`config.mk`:
```
export PLATFORM = asap7
export DESIGN_NAME = id_ex_stage_reg_flat
export DESIGN_NICKNAME = d
export VERILOG_FILES = /design/src/rtl/pipe_pkg.sv /design/src/rtl/id_ex_stage_reg_if.sv /design/src/rtl/id_ex_stage_reg_sat_counter.sv /design/src/rtl/id_ex_stage_reg.sv /design/src/flat_wrapper.sv
export SDC_FILE = /design/constraint.sdc
export NUM_CORES = 1
export LEC_CHECK = 0
export ABC_AREA = 0
export BUFFER_PORTS_ARGS = -buffer_cell BUFx2_ASAP7_75t_R
export CORE_AREA = 1 1 20.2 20.4
export CORNER = BC
export CTS_BUF_LIST = BUFx16f_ASAP7_75t_R
export DETAILED_ROUTE_END_ITERATION = 16
export DIE_AREA = 0 0 21.2 21.4
export PLACE_DENSITY = 0.57
export REMOVE_ABC_BUFFERS = 1
export SLEW_MARGIN = 20
export SYNTH_ARGS = -nofsm -noshare
export SYNTH_HDL_FRONTEND = slang
export SYNTH_HIERARCHICAL = 1
export SYNTH_MINIMUM_KEEP_SIZE = 0
export SYNTH_SLANG_ARGS = --single-unit
```
`constraint.sdc`:
```
# times in ps, capacitances in fF
create_clock -name clk -period 370 [get_ports clk]
set_input_delay 0 -clock clk [delete_from_list [all_inputs] [get_ports clk]]
set_output_delay 0 -clock clk [all_outputs]
set_load 0.5 [all_outputs]
```
`src/rtl/pipe_pkg.sv`:
```
// Shared pipeline definitions: decode control bundle and ALU operation classes.
package pipe_pkg;

   localparam int unsigned CTRL_W = 10;

   // aluop classes understood by ALU control
   localparam logic [1:0] ALUOP_ADD   = 2'b00;
   localparam logic [1:0] ALUOP_SUB   = 2'b01;
   localparam logic [1:0] ALUOP_RTYPE = 2'b10;
   localparam logic [1:0] ALUOP_IMM   = 2'b11;

   typedef struct packed {
      logic       regdst;
      logic       alusrc;
      logic       memtoreg;
      logic       regwrite;
      logic       memread;
      logic       memwrite;
      logic       branch;
      logic       jrcontrol;
      logic [1:0] aluop;
   } ctrl_t;

   localparam ctrl_t CTRL_NOP = ctrl_t'(CTRL_W'(0));

endpackage

```
`src/rtl/id_ex_stage_reg_if.sv`:
```
// ID/EX boundary bundle: decode-side inputs, EX-side registered outputs and stage controls.
interface id_ex_stage_reg_if #(
   parameter int unsigned DW = 32,
   parameter int unsigned RW = 5,
   parameter int unsigned CW = 16
);
   logic          stall;
   logic          flush;
   logic          cnt_clr;

   logic          id_valid;
   logic          id_regdst, id_alusrc, id_memtoreg, id_regwrite;
   logic          id_memread, id_memwrite, id_branch, id_jrcontrol;
   logic [1:0]    id_aluop;
   logic [DW-1:0] id_pc4, id_rd1, id_rd2, id_imm;
   logic [RW-1:0] id_rs, id_rt, id_rd;

   logic          ex_valid;
   logic          ex_regdst, ex_alusrc, ex_memtoreg, ex_regwrite;
   logic          ex_memread, ex_memwrite, ex_branch, ex_jrcontrol;
   logic [1:0]    ex_aluop;
   logic [DW-1:0] ex_pc4, ex_rd1, ex_rd2, ex_imm;
   logic [RW-1:0] ex_rs, ex_rt, ex_rd;
   logic [CW-1:0] bubble_cnt;

   modport master (
      output stall, flush, cnt_clr, id_valid,
             id_regdst, id_alusrc, id_memtoreg, id_regwrite,
             id_memread, id_memwrite, id_branch, id_jrcontrol, id_aluop,
             id_pc4, id_rd1, id_rd2, id_imm, id_rs, id_rt, id_rd,
      input  ex_valid,
             ex_regdst, ex_alusrc, ex_memtoreg, ex_regwrite,
             ex_memread, ex_memwrite, ex_branch, ex_jrcontrol, ex_aluop,
             ex_pc4, ex_rd1, ex_rd2, ex_imm, ex_rs, ex_rt, ex_rd, bubble_cnt
   );

   modport slave (
      input  stall, flush, cnt_clr, id_valid,
             id_regdst, id_alusrc, id_memtoreg, id_regwrite,
             id_memread, id_memwrite, id_branch, id_jrcontrol, id_aluop,
             id_pc4, id_rd1, id_rd2, id_imm, id_rs, id_rt, id_rd,
      output ex_valid,
             ex_regdst, ex_alusrc, ex_memtoreg, ex_regwrite,
             ex_memread, ex_memwrite, ex_branch, ex_jrcontrol, ex_aluop,
             ex_pc4, ex_rd1, ex_rd2, ex_imm, ex_rs, ex_rt, ex_rd, bubble_cnt
   );
endinterface

```
`src/rtl/id_ex_stage_reg_sat_counter.sv`:
```
// Saturating up-counter with synchronous clear; clear beats increment.
module sat_counter #(
   parameter int unsigned WIDTH = 16
) (
   input  logic             clk,
   input  logic             reset_n,
   input  logic             clr,
   input  logic             inc,
   output logic [WIDTH-1:0] count
);
   logic [WIDTH-1:0] count_q, count_d;

   always_comb begin
      count_d = count_q;
      if (clr)
         count_d = '0;
      else if (inc && (count_q != {WIDTH{1'b1}}))
         count_d = count_q + WIDTH'(1);
   end

   always_ff @(posedge clk or negedge reset_n) begin
      if (!reset_n) count_q <= '0;
      else          count_q <= count_d;
   end

   assign count = count_q;
endmodule

```
`src/rtl/id_ex_stage_reg.sv`:
```
// ID/EX pipeline register with hold, bubble insertion, valid tracking and a bubble counter.
module id_ex_stage_reg
   import pipe_pkg::*;
#(
   parameter int unsigned DW = 32,
   parameter int unsigned RW = 5,
   parameter int unsigned CW = 16
) (
   input  logic               clk,
   input  logic               reset_n,
   id_ex_stage_reg_if.slave   stage
);

   typedef struct packed {
      logic [DW-1:0] pc4;
      logic [DW-1:0] rd1;
      logic [DW-1:0] rd2;
      logic [DW-1:0] imm;
      logic [RW-1:0] rs;
      logic [RW-1:0] rt;
      logic [RW-1:0] rd;
   } data_t;

   ctrl_t id_ctrl, ctrl_q, ctrl_d;
   data_t id_data, data_q, data_d;
   logic  valid_q, valid_d;

   always_comb begin
      id_ctrl.regdst    = stage.id_regdst;
      id_ctrl.alusrc    = stage.id_alusrc;
      id_ctrl.memtoreg  = stage.id_memtoreg;
      id_ctrl.regwrite  = stage.id_regwrite;
      id_ctrl.memread   = stage.id_memread;
      id_ctrl.memwrite  = stage.id_memwrite;
      id_ctrl.branch    = stage.id_branch;
      id_ctrl.jrcontrol = stage.id_jrcontrol;
      id_ctrl.aluop     = stage.id_aluop;
      id_data.pc4       = stage.id_pc4;
      id_data.rd1       = stage.id_rd1;
      id_data.rd2       = stage.id_rd2;
      id_data.imm       = stage.id_imm;
      id_data.rs        = stage.id_rs;
      id_data.rt        = stage.id_rt;
      id_data.rd        = stage.id_rd;
   end

   // A bubble overrides stall: controls clear, data still flows so EX sees defined operands
   always_comb begin
      ctrl_d  = ctrl_q;
      data_d  = data_q;
      valid_d = valid_q;
      if (stage.flush) begin
         ctrl_d  = CTRL_NOP;
         data_d  = id_data;
         valid_d = 1'b0;
      end else if (!stage.stall) begin
         ctrl_d  = id_ctrl;
         data_d  = id_data;
         valid_d = stage.id_valid;
      end
   end

   always_ff @(posedge clk or negedge reset_n) begin
      if (!reset_n) begin
         ctrl_q  <= CTRL_NOP;
         data_q  <= '0;
         valid_q <= 1'b0;
      end else begin
         ctrl_q  <= ctrl_d;
         data_q  <= data_d;
         valid_q <= valid_d;
      end
   end

   sat_counter #(.WIDTH(CW)) u_bubble_cnt (
      .clk     (clk),
      .reset_n (reset_n),
      .clr     (stage.cnt_clr),
      .inc     (stage.flush),
      .count   (stage.bubble_cnt)
   );

   assign stage.ex_valid     = valid_q;
   assign stage.ex_regdst    = ctrl_q.regdst;
   assign stage.ex_alusrc    = ctrl_q.alusrc;
   assign stage.ex_memtoreg  = ctrl_q.memtoreg;
   assign stage.ex_regwrite  = ctrl_q.regwrite;
   assign stage.ex_memread   = ctrl_q.memread;
   assign stage.ex_memwrite  = ctrl_q.memwrite;
   assign stage.ex_branch    = ctrl_q.branch;
   assign stage.ex_jrcontrol = ctrl_q.jrcontrol;
   assign stage.ex_aluop     = ctrl_q.aluop;
   assign stage.ex_pc4       = data_q.pc4;
   assign stage.ex_rd1       = data_q.rd1;
   assign stage.ex_rd2       = data_q.rd2;
   assign stage.ex_imm       = data_q.imm;
   assign stage.ex_rs        = data_q.rs;
   assign stage.ex_rt        = data_q.rt;
   assign stage.ex_rd        = data_q.rd;

endmodule

```
`src/flat_wrapper.sv`:
```
// flat-port wrapper written by rule: the top's interface ports become plain ports
module id_ex_stage_reg_flat import pipe_pkg::*;
#(
   parameter int unsigned DW = 32,
   parameter int unsigned RW = 5,
   parameter int unsigned CW = 16
)
  (clk, reset_n, stage_stall, stage_flush, stage_cnt_clr, stage_id_valid, stage_id_regdst, stage_id_alusrc, stage_id_memtoreg, stage_id_regwrite, stage_id_memread, stage_id_memwrite, stage_id_branch, stage_id_jrcontrol, stage_id_aluop, stage_id_pc4, stage_id_rd1, stage_id_rd2, stage_id_imm, stage_id_rs, stage_id_rt, stage_id_rd, stage_ex_valid, stage_ex_regdst, stage_ex_alusrc, stage_ex_memtoreg, stage_ex_regwrite, stage_ex_memread, stage_ex_memwrite, stage_ex_branch, stage_ex_jrcontrol, stage_ex_aluop, stage_ex_pc4, stage_ex_rd1, stage_ex_rd2, stage_ex_imm, stage_ex_rs, stage_ex_rt, stage_ex_rd, stage_bubble_cnt);
  id_ex_stage_reg_if #(.DW(DW), .RW(RW), .CW(CW)) stage_i ();
  input  logic clk;
  input  logic reset_n;
  input wire logic [$bits(stage_i.stall)-1:0] stage_stall;
  input wire logic [$bits(stage_i.flush)-1:0] stage_flush;
  input wire logic [$bits(stage_i.cnt_clr)-1:0] stage_cnt_clr;
  input wire logic [$bits(stage_i.id_valid)-1:0] stage_id_valid;
  input wire logic [$bits(stage_i.id_regdst)-1:0] stage_id_regdst;
  input wire logic [$bits(stage_i.id_alusrc)-1:0] stage_id_alusrc;
  input wire logic [$bits(stage_i.id_memtoreg)-1:0] stage_id_memtoreg;
  input wire logic [$bits(stage_i.id_regwrite)-1:0] stage_id_regwrite;
  input wire logic [$bits(stage_i.id_memread)-1:0] stage_id_memread;
  input wire logic [$bits(stage_i.id_memwrite)-1:0] stage_id_memwrite;
  input wire logic [$bits(stage_i.id_branch)-1:0] stage_id_branch;
  input wire logic [$bits(stage_i.id_jrcontrol)-1:0] stage_id_jrcontrol;
  input wire logic [$bits(stage_i.id_aluop)-1:0] stage_id_aluop;
  input wire logic [$bits(stage_i.id_pc4)-1:0] stage_id_pc4;
  input wire logic [$bits(stage_i.id_rd1)-1:0] stage_id_rd1;
  input wire logic [$bits(stage_i.id_rd2)-1:0] stage_id_rd2;
  input wire logic [$bits(stage_i.id_imm)-1:0] stage_id_imm;
  input wire logic [$bits(stage_i.id_rs)-1:0] stage_id_rs;
  input wire logic [$bits(stage_i.id_rt)-1:0] stage_id_rt;
  input wire logic [$bits(stage_i.id_rd)-1:0] stage_id_rd;
  output wire logic [$bits(stage_i.ex_valid)-1:0] stage_ex_valid;
  output wire logic [$bits(stage_i.ex_regdst)-1:0] stage_ex_regdst;
  output wire logic [$bits(stage_i.ex_alusrc)-1:0] stage_ex_alusrc;
  output wire logic [$bits(stage_i.ex_memtoreg)-1:0] stage_ex_memtoreg;
  output wire logic [$bits(stage_i.ex_regwrite)-1:0] stage_ex_regwrite;
  output wire logic [$bits(stage_i.ex_memread)-1:0] stage_ex_memread;
  output wire logic [$bits(stage_i.ex_memwrite)-1:0] stage_ex_memwrite;
  output wire logic [$bits(stage_i.ex_branch)-1:0] stage_ex_branch;
  output wire logic [$bits(stage_i.ex_jrcontrol)-1:0] stage_ex_jrcontrol;
  output wire logic [$bits(stage_i.ex_aluop)-1:0] stage_ex_aluop;
  output wire logic [$bits(stage_i.ex_pc4)-1:0] stage_ex_pc4;
  output wire logic [$bits(stage_i.ex_rd1)-1:0] stage_ex_rd1;
  output wire logic [$bits(stage_i.ex_rd2)-1:0] stage_ex_rd2;
  output wire logic [$bits(stage_i.ex_imm)-1:0] stage_ex_imm;
  output wire logic [$bits(stage_i.ex_rs)-1:0] stage_ex_rs;
  output wire logic [$bits(stage_i.ex_rt)-1:0] stage_ex_rt;
  output wire logic [$bits(stage_i.ex_rd)-1:0] stage_ex_rd;
  output wire logic [$bits(stage_i.bubble_cnt)-1:0] stage_bubble_cnt;
  assign stage_i.stall = stage_stall;
  assign stage_i.flush = stage_flush;
  assign stage_i.cnt_clr = stage_cnt_clr;
  assign stage_i.id_valid = stage_id_valid;
  assign stage_i.id_regdst = stage_id_regdst;
  assign stage_i.id_alusrc = stage_id_alusrc;
  assign stage_i.id_memtoreg = stage_id_memtoreg;
  assign stage_i.id_regwrite = stage_id_regwrite;
  assign stage_i.id_memread = stage_id_memread;
  assign stage_i.id_memwrite = stage_id_memwrite;
  assign stage_i.id_branch = stage_id_branch;
  assign stage_i.id_jrcontrol = stage_id_jrcontrol;
  assign stage_i.id_aluop = stage_id_aluop;
  assign stage_i.id_pc4 = stage_id_pc4;
  assign stage_i.id_rd1 = stage_id_rd1;
  assign stage_i.id_rd2 = stage_id_rd2;
  assign stage_i.id_imm = stage_id_imm;
  assign stage_i.id_rs = stage_id_rs;
  assign stage_i.id_rt = stage_id_rt;
  assign stage_i.id_rd = stage_id_rd;
  assign stage_ex_valid = stage_i.ex_valid;
  assign stage_ex_regdst = stage_i.ex_regdst;
  assign stage_ex_alusrc = stage_i.ex_alusrc;
  assign stage_ex_memtoreg = stage_i.ex_memtoreg;
  assign stage_ex_regwrite = stage_i.ex_regwrite;
  assign stage_ex_memread = stage_i.ex_memread;
  assign stage_ex_memwrite = stage_i.ex_memwrite;
  assign stage_ex_branch = stage_i.ex_branch;
  assign stage_ex_jrcontrol = stage_i.ex_jrcontrol;
  assign stage_ex_aluop = stage_i.ex_aluop;
  assign stage_ex_pc4 = stage_i.ex_pc4;
  assign stage_ex_rd1 = stage_i.ex_rd1;
  assign stage_ex_rd2 = stage_i.ex_rd2;
  assign stage_ex_imm = stage_i.ex_imm;
  assign stage_ex_rs = stage_i.ex_rs;
  assign stage_ex_rt = stage_i.ex_rt;
  assign stage_ex_rd = stage_i.ex_rd;
  assign stage_bubble_cnt = stage_i.bubble_cnt;
  id_ex_stage_reg #(.DW(DW), .RW(RW), .CW(CW)) u_core (.clk(clk), .reset_n(reset_n), .stage(stage_i));
endmodule
```
* Word level (Yosys, flattened, before mapping)
Index checks and enable logic that the tools add are counted.
Word-level totals: bits in registers 170, input port bits 159, output and inout bits 170
Cells by class: add/subtract/negate cells 1, equal/unequal tests 2, mux-type cells 8, reduce and logical (&&, ||, !) cells 2
Operators with widths (number):
- 143-bit 2-to-1 mux | 2
- 16-bit 2-to-1 mux | 2
- 10-bit 2-to-1 mux | 2
- 16-bit by 1-bit adder with 16-bit output (second input constant) | 1
- 16-bit inequality test (second input constant) | 1
- 1-bit 2-to-1 mux | 2
- 2-bit by 1-bit inequality test with 1-bit output (second input constant) | 1
- 2-bit nonzero test | 1
- 1-bit logical AND | 1

* Longest topological paths before layout
Gate-level depths: netlist (run 1).
depth after elaboration 4, depth in mapped cells 6

* Cells and area by module
The synthesis (run 1) kept the hierarchy.
By module, submodules not included:
- id_ex_stage_reg | times used 1, cells an instance 681, area an instance 99.756 µm², sequential area each 58.378 µm²
- sat_counter | times used 1, cells an instance 93, area an instance 12.860 µm², sequential area each 6.065 µm²

* Least setup slack after synthesis (run 1)
Ideal clock, no wire load.
path type register -> register, start register u_core.u_bubble_cnt.count_q[0], in the netlist u_core/u_bubble_cnt/count[0], end register u_core.u_bubble_cnt.count_q[13], in the netlist u_core/u_bubble_cnt/count[13], library setup time 14.8 ps, arrival time 184.8 ps, required time 355.2 ps, path slack 170.5 ps, cell stages (with the launch flop) 7, buffers on the path 1, period minus slack after synthesis 199.5 ps, cells stage by stage DFFASRHQNx1 > BUFx6f > OR4x2 > OR3x2 > OR4x2 > NAND2x1 > AND3x2
Between the ends: longest elaborated chain between the ends 3, elaborated cells between the ends (all ways) 6, those cells by class add/sub (1); eq/ne (1); mux (2); reduce/logical (2)
Ends and longest elaborated chain:
- start, declared | RTL line id_ex_stage_reg_sat_counter.sv:11 | logic [WIDTH-1:0] count_q, count_d;
- start signal, assigned | RTL line id_ex_stage_reg_sat_counter.sv:23 | else count_q <= count_d;
- 16-bit by 1-bit adder with 16-bit output or 16-bit inequality test (tied branches) | RTL line id_ex_stage_reg_sat_counter.sv:18, id_ex_stage_reg_sat_counter.sv:17
- 16-bit 2-to-1 mux or 1-bit logical AND (tied branches) | RTL line id_ex_stage_reg_sat_counter.sv:17 | else if (inc && (count_q != {WIDTH{1'b1}}))
- 16-bit 2-to-1 mux or 2-bit nonzero test (tied branches)
Several ways; a longest one is shown, not always the timed one. The select of a mux whose other input is x is not followed. A chain may end at the register's enable or synchronous reset.

* Worst setup path after layout (run 1)
Ends and elaborated chain as after synthesis.

==> out/metrics.yaml, run 1 <==
run_status:
  outcome: "finished clean"
clock_network:
  clk_pin_slew_ps: 10
  cts_setup_buffers: 0
  clock_path_buffers: 2
  htree_num_levels: 4
  cts_tree: "built"
  clkLatencyLatePin_ps: 50
  clkSinkCount: 170
  cts_made_buffers: 17
  root_buffer: "BUFx16f"
worst_setup_path:
  crit_fanout: 7
  cpLargestDelayFamily: "simple AND/OR/NAND/NOR gates"
  cp-start-kind: "register"
  critPathMaxStageDelay_ps: 61
  critPathSlowestCell: "DFFASRHQNx1"
  setup.worst_path.start: "u_core/u_bubble_cnt/count[0]"
  criticalPathCategory: "reg -> reg"
  crit_end: "u_core/u_bubble_cnt/count[13]"
  regToRegStartpoint: "u_core/u_bubble_cnt/count[0]"
  cp_cell_sequence: "OR4x2 -> OR3x2 -> OR4x2 -> NAND2x1 -> AND3x2"
  cp.depth: 5
  reg2reg_to: "u_core/u_bubble_cnt/count[13]"
  cpMostUsedCell: "OR4x2"
  required_ps: 402
  arrival_ps: 251
  critPathBufInv: 0
  cp-end-kind: "register"
  r2r_setup_slack_ps: 151
  r2r_cells: 5
drt:
  drtIter0Drc: 248
  wl_microns: 3510
  antenna_left: 0
  wl_m2_microns: 1240
  m4WireLength_microns: 402
  m3_length_microns: 1690
  drt-vias-per-instance: 5.87
  drc: 0
  vias: 11300
  first_pass_iters: 4
  wire_per_inst_microns: 1.82
timing:
  setup_slack_ps: 151
  slew_viol_final: 0
  fin_setup_tns_ps: 0
  fin_skew_ps: 5.64
  period_share_pct: 59.2
  relSlewSlack_pct: 46.4
  finalWorstPathRequiredPeriod_ps: 219
  fmax_mhz: 4560
  rsz0062_at_grt: "no"
  hold_viol_final: 0
  tightest_slew_ps: 172
  setup_viol: 0
floorplanning:
  die_x_microns: 21.2
  fp.dieArea_sq_um: 454
  ioPinCount: 329
  num_rows: 71
  core_sq_um: 367
  die_h_microns: 21.4
  start_util_pct: 30.6
global_routing:
  grt_overflow: 0
  grt_max_degree: 89
  first_global_vias: 9840
  grt_use_total_pct: 8.67
  grt_first_pass_wirelength_microns: 5080
final_layout:
  register_area_sq_um: 64.4
  num_antenna_cells: 0
  fillers: 1886
  multiInputGateArea_sq_um: 35.0
  area_delta_synth_final_pct: 67.8
  nNetsFinal: 1935
  drive_above_1_share_pct: 56.9
synthesis:
  yosys_warnings: 34
  seq_area_frac_synth_pct: 57.2
  ys_ff_latch: 170
  synth-main-ff-cell: "DFFASRHQNx1"
  synthTopCellsByCount: "INVx1, DFFASRHQNx1, AND3x1"
  async_reset_ff_share_pct: 100
  yosysTopAreaCell: "DFFASRHQNx1"
  syn_area_per_cell_sq_um: 0.145
  syn_area_sq_um: 113
  syn_inst: 774
  synth_most_common_cell: "INVx1"
  synth_top_area_share_pct: 57.2
  ys_types: 31
  synth_area_leaders: "DFFASRHQNx1, AND3x1, INVx1, AO21x2, AO21x1"
job:
  cap_violations: 0
power_and_ir_drop:
  p_per_area_nw_per_um2: 9420
  p_leak_nw: 91.8
  irDropWorstVdd_mv: 5.27
place:
  pre_cts_slack_ps: 154
  port_buffers: 328
  place.gp.congestion: 0.546
  dp_hpwl_microns: 2190
worst_hold_path:
  worstHoldPathType: "in -> reg"
[cells by family after synthesis]
logic type	after synthesis	share of synthesized area, %
and+or+nand+nor	206	16.4
AOI/OAI and AO/OA	168	14.4
xor gates and xnor gates	2	0.285
other	2	0.0777
buffers and inverters	226	11.7
DFF	170	57.2
[tightest hold or removal path: stages]
cell and delay [ps]:
BUFx2 10, BUFx2 12, BUFx2 12, AO21x1 14
BUFx2 13
[cell type report]
class | count | area share, %
inverters | 174 | 4.05
repair buffers | 867 | 33.9
flip-flops and latches | 170 | 34.1
well taps | 142 | 2.19
tie cells | 170 | 3.93
multi-input cells | 376 | 18.5
clock inverters | 13 | 0.440
clock buffers | 17 | 2.89
[how the worst min path moves through the flow]
stage / startpoint / slack [ps] / to / cells past startpoint
final: stage_id_imm[3] / 0.7 / u_core/stage.ex_imm[3] / 5
after CTS: stage_id_pc4[24] / -37 / u_core/stage.ex_pc4[24] / 2
after global routing: stage_id_rd2[0] / -0.2 / u_core/stage.ex_rd2[0] / 5
after floorplan: reset_n / -17 / u_core/stage.ex_aluop[0] / 0
after global placement: stage_cnt_clr / 10 / u_core/u_bubble_cnt/count[15] / 2
after detailed placement: stage_cnt_clr / 10 / u_core/u_bubble_cnt/count[15] / 2
[timing repair]
item | CTS | global route
endpoints found under the hold margin | 229 | 172
endpoints found under the setup margin | 0 | 0
resized for setup | 0 | 0
hold buffers | 284 | 238
[stage by stage]
step	hold slack (ps)	cells	cell area (sq um)	total power, W	util [%]
4_1_cts	-37.4	1690	171	0.00172	46.6
3_5_place_dp	10.5	1376	144	0.000912	39.3
3_3_place_gp	9.97	1376	144	0.000911	39.3
6_report	0.736	1929	189	0.00178	51.4
5_1_grt	-0.172	1929	189	0.00183	51.4
2_1_floorplan	-16.9	890	114	0.000765	-
[placed cells by master (no fill, tap or decap), types with 5 or more instances in the layout]
cell type / Yosys / final
OA21x2: 12 / 12
BUFx16f: 0 / 18
INVx1: 172 / 176
AO21x2: 69 / 69
BUFx2: 33 / 848
INVx2: 1 / 5
AND2x2: 24 / 24
AND3x1: 151 / 151
AO21x1: 79 / 79
BUFx6f: 3 / 6
NAND2x1: 7 / 7
BUFx3: 9 / 12
OR4x1: 5 / 5
DFFASRHQNx1: 170 / 170
TIEHIx1: 2 / 170
[flip-flops by register name, indices dropped and copies added, names as in the netlist, 2 cells and up]
signal / cells
u_core/stage.ex_aluop: 2
u_core/stage.ex_imm: 32
u_core/stage.ex_pc4: 32
u_core/stage.ex_rd: 5
u_core/stage.ex_rd1: 32
u_core/stage.ex_rd2: 32
u_core/stage.ex_rs: 5
u_core/stage.ex_rt: 5
u_core/u_bubble_cnt/count: 16
[per-layer routing]
layer / share of wire (%) / track usage [%]
M6: 0 / 0
M2: 35 / 19.1
M7: 0 / 0
M3: 48 / 16.9
M5: 4.8 / 2.84
M4: 11 / 3.83
[report_power, final]
| group | switching [W] | internal, W | leakage [nW] |
|---|---|---|---|
| Combinational | 0.000186 | 0.000258 | 66.2 |
| Clock | 0.000300 | 0.000432 | 6.05 |
| Sequential | 0.0000169 | 0.000588 | 19.5 |
| Total | 0.000502 | 0.00128 | 91.8 |
(Power assumes the default switching activity.)
==> run 2, diff against run 1 <==
==> constraint.sdc (replaced) <==
# times in ps, capacitances in fF
create_clock -name clk -period 210 [get_ports clk]
set_input_delay 0 -clock clk [delete_from_list [all_inputs] [get_ports clk]]
set_output_delay 0 -clock clk [all_outputs]
set_load 0.5 [all_outputs]
==> out/metrics.yaml, run 2 (same netlist as run 1, synthesis figures left out) <==
drt:
  antenna_left: 0  # unchanged
  wl_m2_microns: 1210  # -2.7%
  drc: 0  # unchanged
  vias: 11200  # -0.78%
  wl_microns: 3430  # -2.3%
  drtIter0Drc: 222  # -10%
  drt-vias-per-instance: 5.76  # -1.8%
  m4WireLength_microns: 397  # -1.2%
  m3_length_microns: 1660  # -2.1%
  wire_per_inst_microns: 1.76  # -3.3%
  first_pass_iters: 4  # unchanged
worst_setup_path:
  crit_fanout: 10  # +3
  critPathBufInv: 0  # unchanged
  cp.depth: 5  # unchanged
  regToRegStartpoint: "u_core/u_bubble_cnt/count[8]"
  reg2reg_to: "u_core/u_bubble_cnt/count[6]"
  r2r_setup_slack_ps: 14  # -137 ps
  critPathMaxStageDelay_ps: 53  # -7 ps
  cp-start-kind: "register"
  cpLargestDelayFamily: "simple AND/OR/NAND/NOR gates"
  crit_end: "u_core/u_bubble_cnt/count[6]"
  cp_cell_sequence: "OR4x1 -> NOR2x1 -> AO21x1 -> XNOR2x2 -> AND2x2"
  required_ps: 245  # -157 ps
  r2r_cells: 5  # unchanged
  criticalPathCategory: "reg -> reg"
  critPathSlowestCell: "DFFASRHQNx1"
  setup.worst_path.start: "u_core/u_bubble_cnt/count[8]"
  arrival_ps: 232  # -20 ps
  cp-end-kind: "register"
final_layout:
  fillers: 1850  # -1.9%
  final_common_cell: "BUFx2"
  instances_no_fill: 1950  # +1.1%
  num_antenna_cells: 0  # unchanged
  nNetsFinal: 1954  # +0.98%
  final_cell_mix: "BUFx2, INVx1, DFFASRHQNx1, TIEHIx1, AND3x1"
  area_delta_synth_final_pct: 69.4
  drive_above_1_share_pct: 57.5  # +0.67 points
power_and_ir_drop:
  p_seq_share_pct: 33.7  # -0.3 points
  p_sw_share_pct: 28.3  # +0.10 points
  irDropWorstVdd_mv: 8.66  # +64%
  comb_power_share_pct: 25.0  # about the same
  finalPower_w: 0.00316  # +78%
  clkPwrFrac_pct: 41.4  # +0.3 points
  p_int_w: 0.00227  # +77%
  p_switching_w: 0.000895  # +78%
  p_leak_nw: 93.6  # +2.0%
  p_per_area_nw_per_um2: 16600  # +76%
job:
  cap_violations: 0  # unchanged
run_status:
  outcome: "finished clean"
place:
  place.gp.congestion: 0.548  # +0.29%
  dp.cells: 1385  # +0.65%
  dp_hpwl_microns: 2200  # +0.48%
  pre_cts_slack_ps: 16.9  # -137 ps
  port_buffers: 328  # unchanged
floorplanning:
  die_x_microns: 21.2  # unchanged
  die_h_microns: 21.4  # unchanged
  num_rows: 71  # unchanged
  start_util_pct: 30.6  # unchanged
  fp.dieArea_sq_um: 454  # unchanged
  core_sq_um: 367  # unchanged
  ioPinCount: 329  # unchanged
clock_network:
  cts_resized: 0  # unchanged
  clock_path_buffers: 2  # unchanged
  cts_setup_buffers: 0  # unchanged
  cts_tree: "built"
  root_buffer: "BUFx16f"
  htree_num_levels: 4  # unchanged
  cts_made_buffers: 17  # unchanged
  cts_hold_buffers: 285  # +0.35%
  clk_pin_slew_ps: 10  # about the same
  clkLatencyLatePin_ps: 49  # about the same
  clkSinkCount: 170  # unchanged
timing:
  setup_slack_ps: 13.6  # -137 ps
  tightest_slew_ps: 195  # +23.3 ps
  fin_setup_tns_ps: 0  # unchanged
  relSlewSlack_pct: 39.1  # -7.3 points
  rsz0062_at_grt: "no"
  setup_viol: 0  # unchanged
  slew_viol_final: 0  # unchanged
  hold_viol_final: 0  # unchanged
  fin_skew_ps: 4.04  # -1.60 ps
  finalWorstPathRequiredPeriod_ps: 196  # -22.8 ps
  fmax_mhz: 5090  # +12%
  period_share_pct: 93.5  # +34 points
global_routing:
  grt_overflow: 0  # unchanged
  grt_max_degree: 67  # -25%
  grt_first_pass_wirelength_microns: 4920  # -3.1%
  grt_use_total_pct: 8.47  # -0.20 points
  first_global_vias: 9653  # -1.9%
worst_hold_path:
  worstHoldPathType: "in -> reg"
## run 2: metal layers
metal  track usage [%]  vias to the layer above  share of wire (%)
M1                   -                     4323                  -
M6                   0                        0                  0
M5                2.93                        0                4.8
M4                3.94                      201                 12
M2                18.3                     5892                 35
M7                   0                        -                  0
M3                16.6                      812                 48
## run 2: worst min path at each step
| stage | from | endpoint | slack [ps] | cells past startpoint |
|---|---|---|---|---|
| 2_1_floorplan | reset_n | u_core/stage.ex_aluop[0] | -17 | 0 |
| 3_3_place_gp | stage_cnt_clr | u_core/u_bubble_cnt/count[15] | 11 | 2 |
| 3_5_place_dp | stage_cnt_clr | u_core/u_bubble_cnt/count[15] | 10 | 2 |
| 4_1_cts | stage_id_rd1[7] | u_core/stage.ex_rd1[7] | -37 | 2 |
| 5_1_grt | stage_id_pc4[20] | u_core/stage.ex_pc4[20] | -0.3 | 5 |
| 6_report | stage_id_rd2[27] | u_core/stage.ex_rd2[27] | 0.7 | 5 |
## run 2: power by group through the flow
stage                     sequential, W  combinational [W]  clock, W
final                           0.00106           0.000789   0.00131
after floorplan                 0.00108           0.000268         0
after global placement          0.00108           0.000529         0
after global routing            0.00107           0.000827   0.00137
after detailed placement        0.00108           0.000530         0
after CTS                       0.00106           0.000669   0.00134
## run 2: cell type report
type                            count  area (sq um)  share of cell area, %
Timing Repair Buffer              886          65.6                   34.4
Sequential cell                   170          64.4                   33.8
Multi-Input combinational cell    376          35.0                   18.3
Inverter                          174          7.65                   4.01
Tie cell                          170          7.44                   3.90
Clock buffer                       17          5.45                   2.86
Tap cell                          142          4.14                   2.17
Clock inverter                     15          1.09                  0.573
## run 2: worst reg2reg max path: stages, from the launching register on
cell         delay [ps]
DFFASRHQNx1          53
OR4x1                38
NOR2x1               29
AO21x1               27
XNOR2x2              24
AND2x2               14
## run 2: stage by stage
step                      area (sq um)  hold WS (ps)  util [%]
final                              191         0.738      51.9
after global routing               191        -0.281      51.9
after global placement             145          10.6      39.6
after floorplan                    114         -16.9         -
after CTS                          173         -37.0      47.0
after detailed placement           145          10.4      39.6
==> run 3, diff against run 2 <==
--- a/config.mk
+++ b/config.mk
@@ -7,11 +7,10 @@
 export LEC_CHECK = 0
 export ABC_AREA = 0
 export BUFFER_PORTS_ARGS = -buffer_cell BUFx2_ASAP7_75t_R
-export CORE_AREA = 1 1 20.2 20.4
+export CORE_AREA = 1 1 16.7 24.7
 export CORNER = BC
-export CTS_BUF_LIST = BUFx16f_ASAP7_75t_R
 export DETAILED_ROUTE_END_ITERATION = 16
-export DIE_AREA = 0 0 21.2 21.4
+export DIE_AREA = 0 0 17.7 25.7
 export PLACE_DENSITY = 0.57
 export REMOVE_ABC_BUFFERS = 1
 export SLEW_MARGIN = 20
==> out/metrics.yaml, run 3 (same netlist as run 1, synthesis figures left out) <==
worst_hold_path:
  min-delay-start: "stage_id_rd2[22]"
  worstHoldPathType: "in -> reg"
clock_network:
  clk_pin_slew_ps: 11  # about the same
  cts_hold_buffers: 291  # +2.1%
  root_buffer: "BUFx8"
  cts_setup_buffers: 0  # unchanged
  cts_resized: 0  # unchanged
  htree_num_levels: 4  # unchanged
  cts_made_buffers: 17  # unchanged
  cts_tree: "built"
  clock_path_buffers: 2  # unchanged
  clkLatencyLatePin_ps: 61  # +13 ps
  clkSinkCount: 170  # unchanged
place:
  pre_cts_slack_ps: 16.6  # -0.315 ps
  dp.cells: 1412  # +1.9%
  place.gp.congestion: 0.547  # about the same
  port_buffers: 328  # unchanged
  dpl_cell_area_sq_um: 146  # +0.46%
  dp_hpwl_microns: 2190  # -0.59%
worst_setup_path:
  arrival_ps: 241  # +9 ps
  cp-end-kind: "register"
  required_ps: 254  # +9 ps
  regToRegStartpoint: "u_core/u_bubble_cnt/count[2]"
  cp-start-kind: "register"
  criticalPathCategory: "reg -> reg"
  crit_fanout: 6  # -4
  setup.worst_path.start: "u_core/u_bubble_cnt/count[2]"
floorplanning:
  num_rows: 87  # +23%
  core_sq_um: 368  # about the same
  fp.dieArea_sq_um: 455  # +0.27%
  start_util_pct: 30.6  # about the same
  die_x_microns: 17.7  # -17%
  die_h_microns: 25.7  # +20%
  ioPinCount: 329  # unchanged
final_layout:
  final_common_cell: "BUFx2"
  multiInputGateArea_sq_um: 35.0  # unchanged
  nNetsFinal: 2055  # +5.2%
  instances_no_fill: 2083  # +6.8%
  drive_above_1_share_pct: 59.8  # +2.3 points
  area_delta_synth_final_pct: 78.0
  num_antenna_cells: 0  # unchanged
  final_cell_mix: "BUFx2, INVx1, DFFASRHQNx1, TIEHIx1, AND3x1"
  fillers: 1690  # -8.6%
  register_area_sq_um: 64.4  # unchanged
  design_area_sq_um: 200  # +5.1%
  fin_util_pct: 54.5  # +2.6 points
timing:
  fin_skew_ps: 5.47  # +1.43 ps
  period_share_pct: 93.7  # +0.17 points
  tightest_slew_ps: 188  # -6.73 ps
  fin_setup_tns_ps: 0  # unchanged
  setup_slack_ps: 13.2  # -0.353 ps
  hold_viol_final: 47  # +47
  slew_viol_final: 0  # unchanged
  finalWorstPathRequiredPeriod_ps: 197  # +0.353 ps
  setup_viol: 0  # unchanged
  fmax_mhz: 5080  # -0.18%
  relSlewSlack_pct: 41.2  # +2.1 points
  hold_slack_ps: -10.1  # -10.8 ps
  rsz0062_at_grt: "no"
global_routing:
  grt_overflow: 0  # unchanged
  first_global_vias: 9624  # -0.30%
  grt_first_pass_wirelength_microns: 4960  # +0.91%
  grt_use_total_pct: 8.43  # -0.043 points
  grt_max_degree: 92  # +37%
drt:
  antenna_left: 0  # unchanged
  wire_per_inst_microns: 1.74  # -0.92%
  first_pass_iters: 4  # unchanged
  drt-vias-per-instance: 5.68  # -1.3%
  wl_microns: 3630  # +5.8%
  drtIter0Drc: 237  # +6.8%
  vias: 11800  # +5.4%
  drc: 0  # unchanged
run_status:
  violations: "negative hold slack"
  outcome: "complete, but fails checks"
job:
  cap_violations: 0  # unchanged
power_and_ir_drop:
  p_per_area_nw_per_um2: 16800  # +1.4%
  p_leak_nw: 99.0  # +5.8%
  irDropWorstVdd_mv: 7.76  # -10%
## run 3: per-layer routing
| layer | global-route usage [%] | wire, microns | up-vias |
|---|---|---|---|
| M7 | 0 | 3 | - |
| M6 | 0 | 0 | 2 |
| M5 | 3.85 | 206 | 2 |
| M4 | 2.73 | 346 | 216 |
| M3 | 17.6 | 1910 | 877 |
| M2 | 17.1 | 1160 | 6214 |
| M1 | - | - | 4525 |
## run 3: area by class of cell
class                           count  area share (%)
Sequential cell                   170            32.2
Multi-Input combinational cell    376            17.4
Tap cell                          174            2.53
Inverter                          174            3.82
Clock inverter                      9           0.655
Clock buffer                       23            3.23
Tie cell                          170            3.71
Timing Repair Buffer              987            36.5
## run 3: where the power goes
group          internal [W]  switching, W
clock network      0.000907      0.000563
registers           0.00104     0.0000280
logic              0.000491      0.000345
## run 3: per-stage QoR
| step | hold WS, ps | power (W) |
|---|---|---|
| 6_report | -10.1 | 0.00337 |
| 5_1_grt | -12.7 | 0.00346 |
| 4_1_cts | -48.9 | 0.00322 |
| 3_5_place_dp | 4.73 | 0.00161 |
| 3_3_place_gp | 4.79 | 0.00161 |
| 2_1_floorplan | -16.9 | 0.00135 |
## run 3: path summary, 6_finish.rpt
path	endpoint	slack (ps)	cells past startpoint
min in group asynchronous	u_core/u_bubble_cnt/count[7]	13	7
setup reg to reg	u_core/u_bubble_cnt/count[13]	13	5
hold / removal	u_core/stage.ex_rd2[22]	-10	5
setup / recovery	u_core/u_bubble_cnt/count[13]	13	5
hold reg to reg	u_core/u_bubble_cnt/count[10]	51	1
max in group asynchronous	u_core/stage.ex_pc4[16]	142	7
## run 3: critical path, stage by stage (launching register included)
cell         delay (ps)
DFFASRHQNx1          43
OR4x2                40
OR3x2                33
OR4x2                35
NAND2x1               9
AND3x2               21
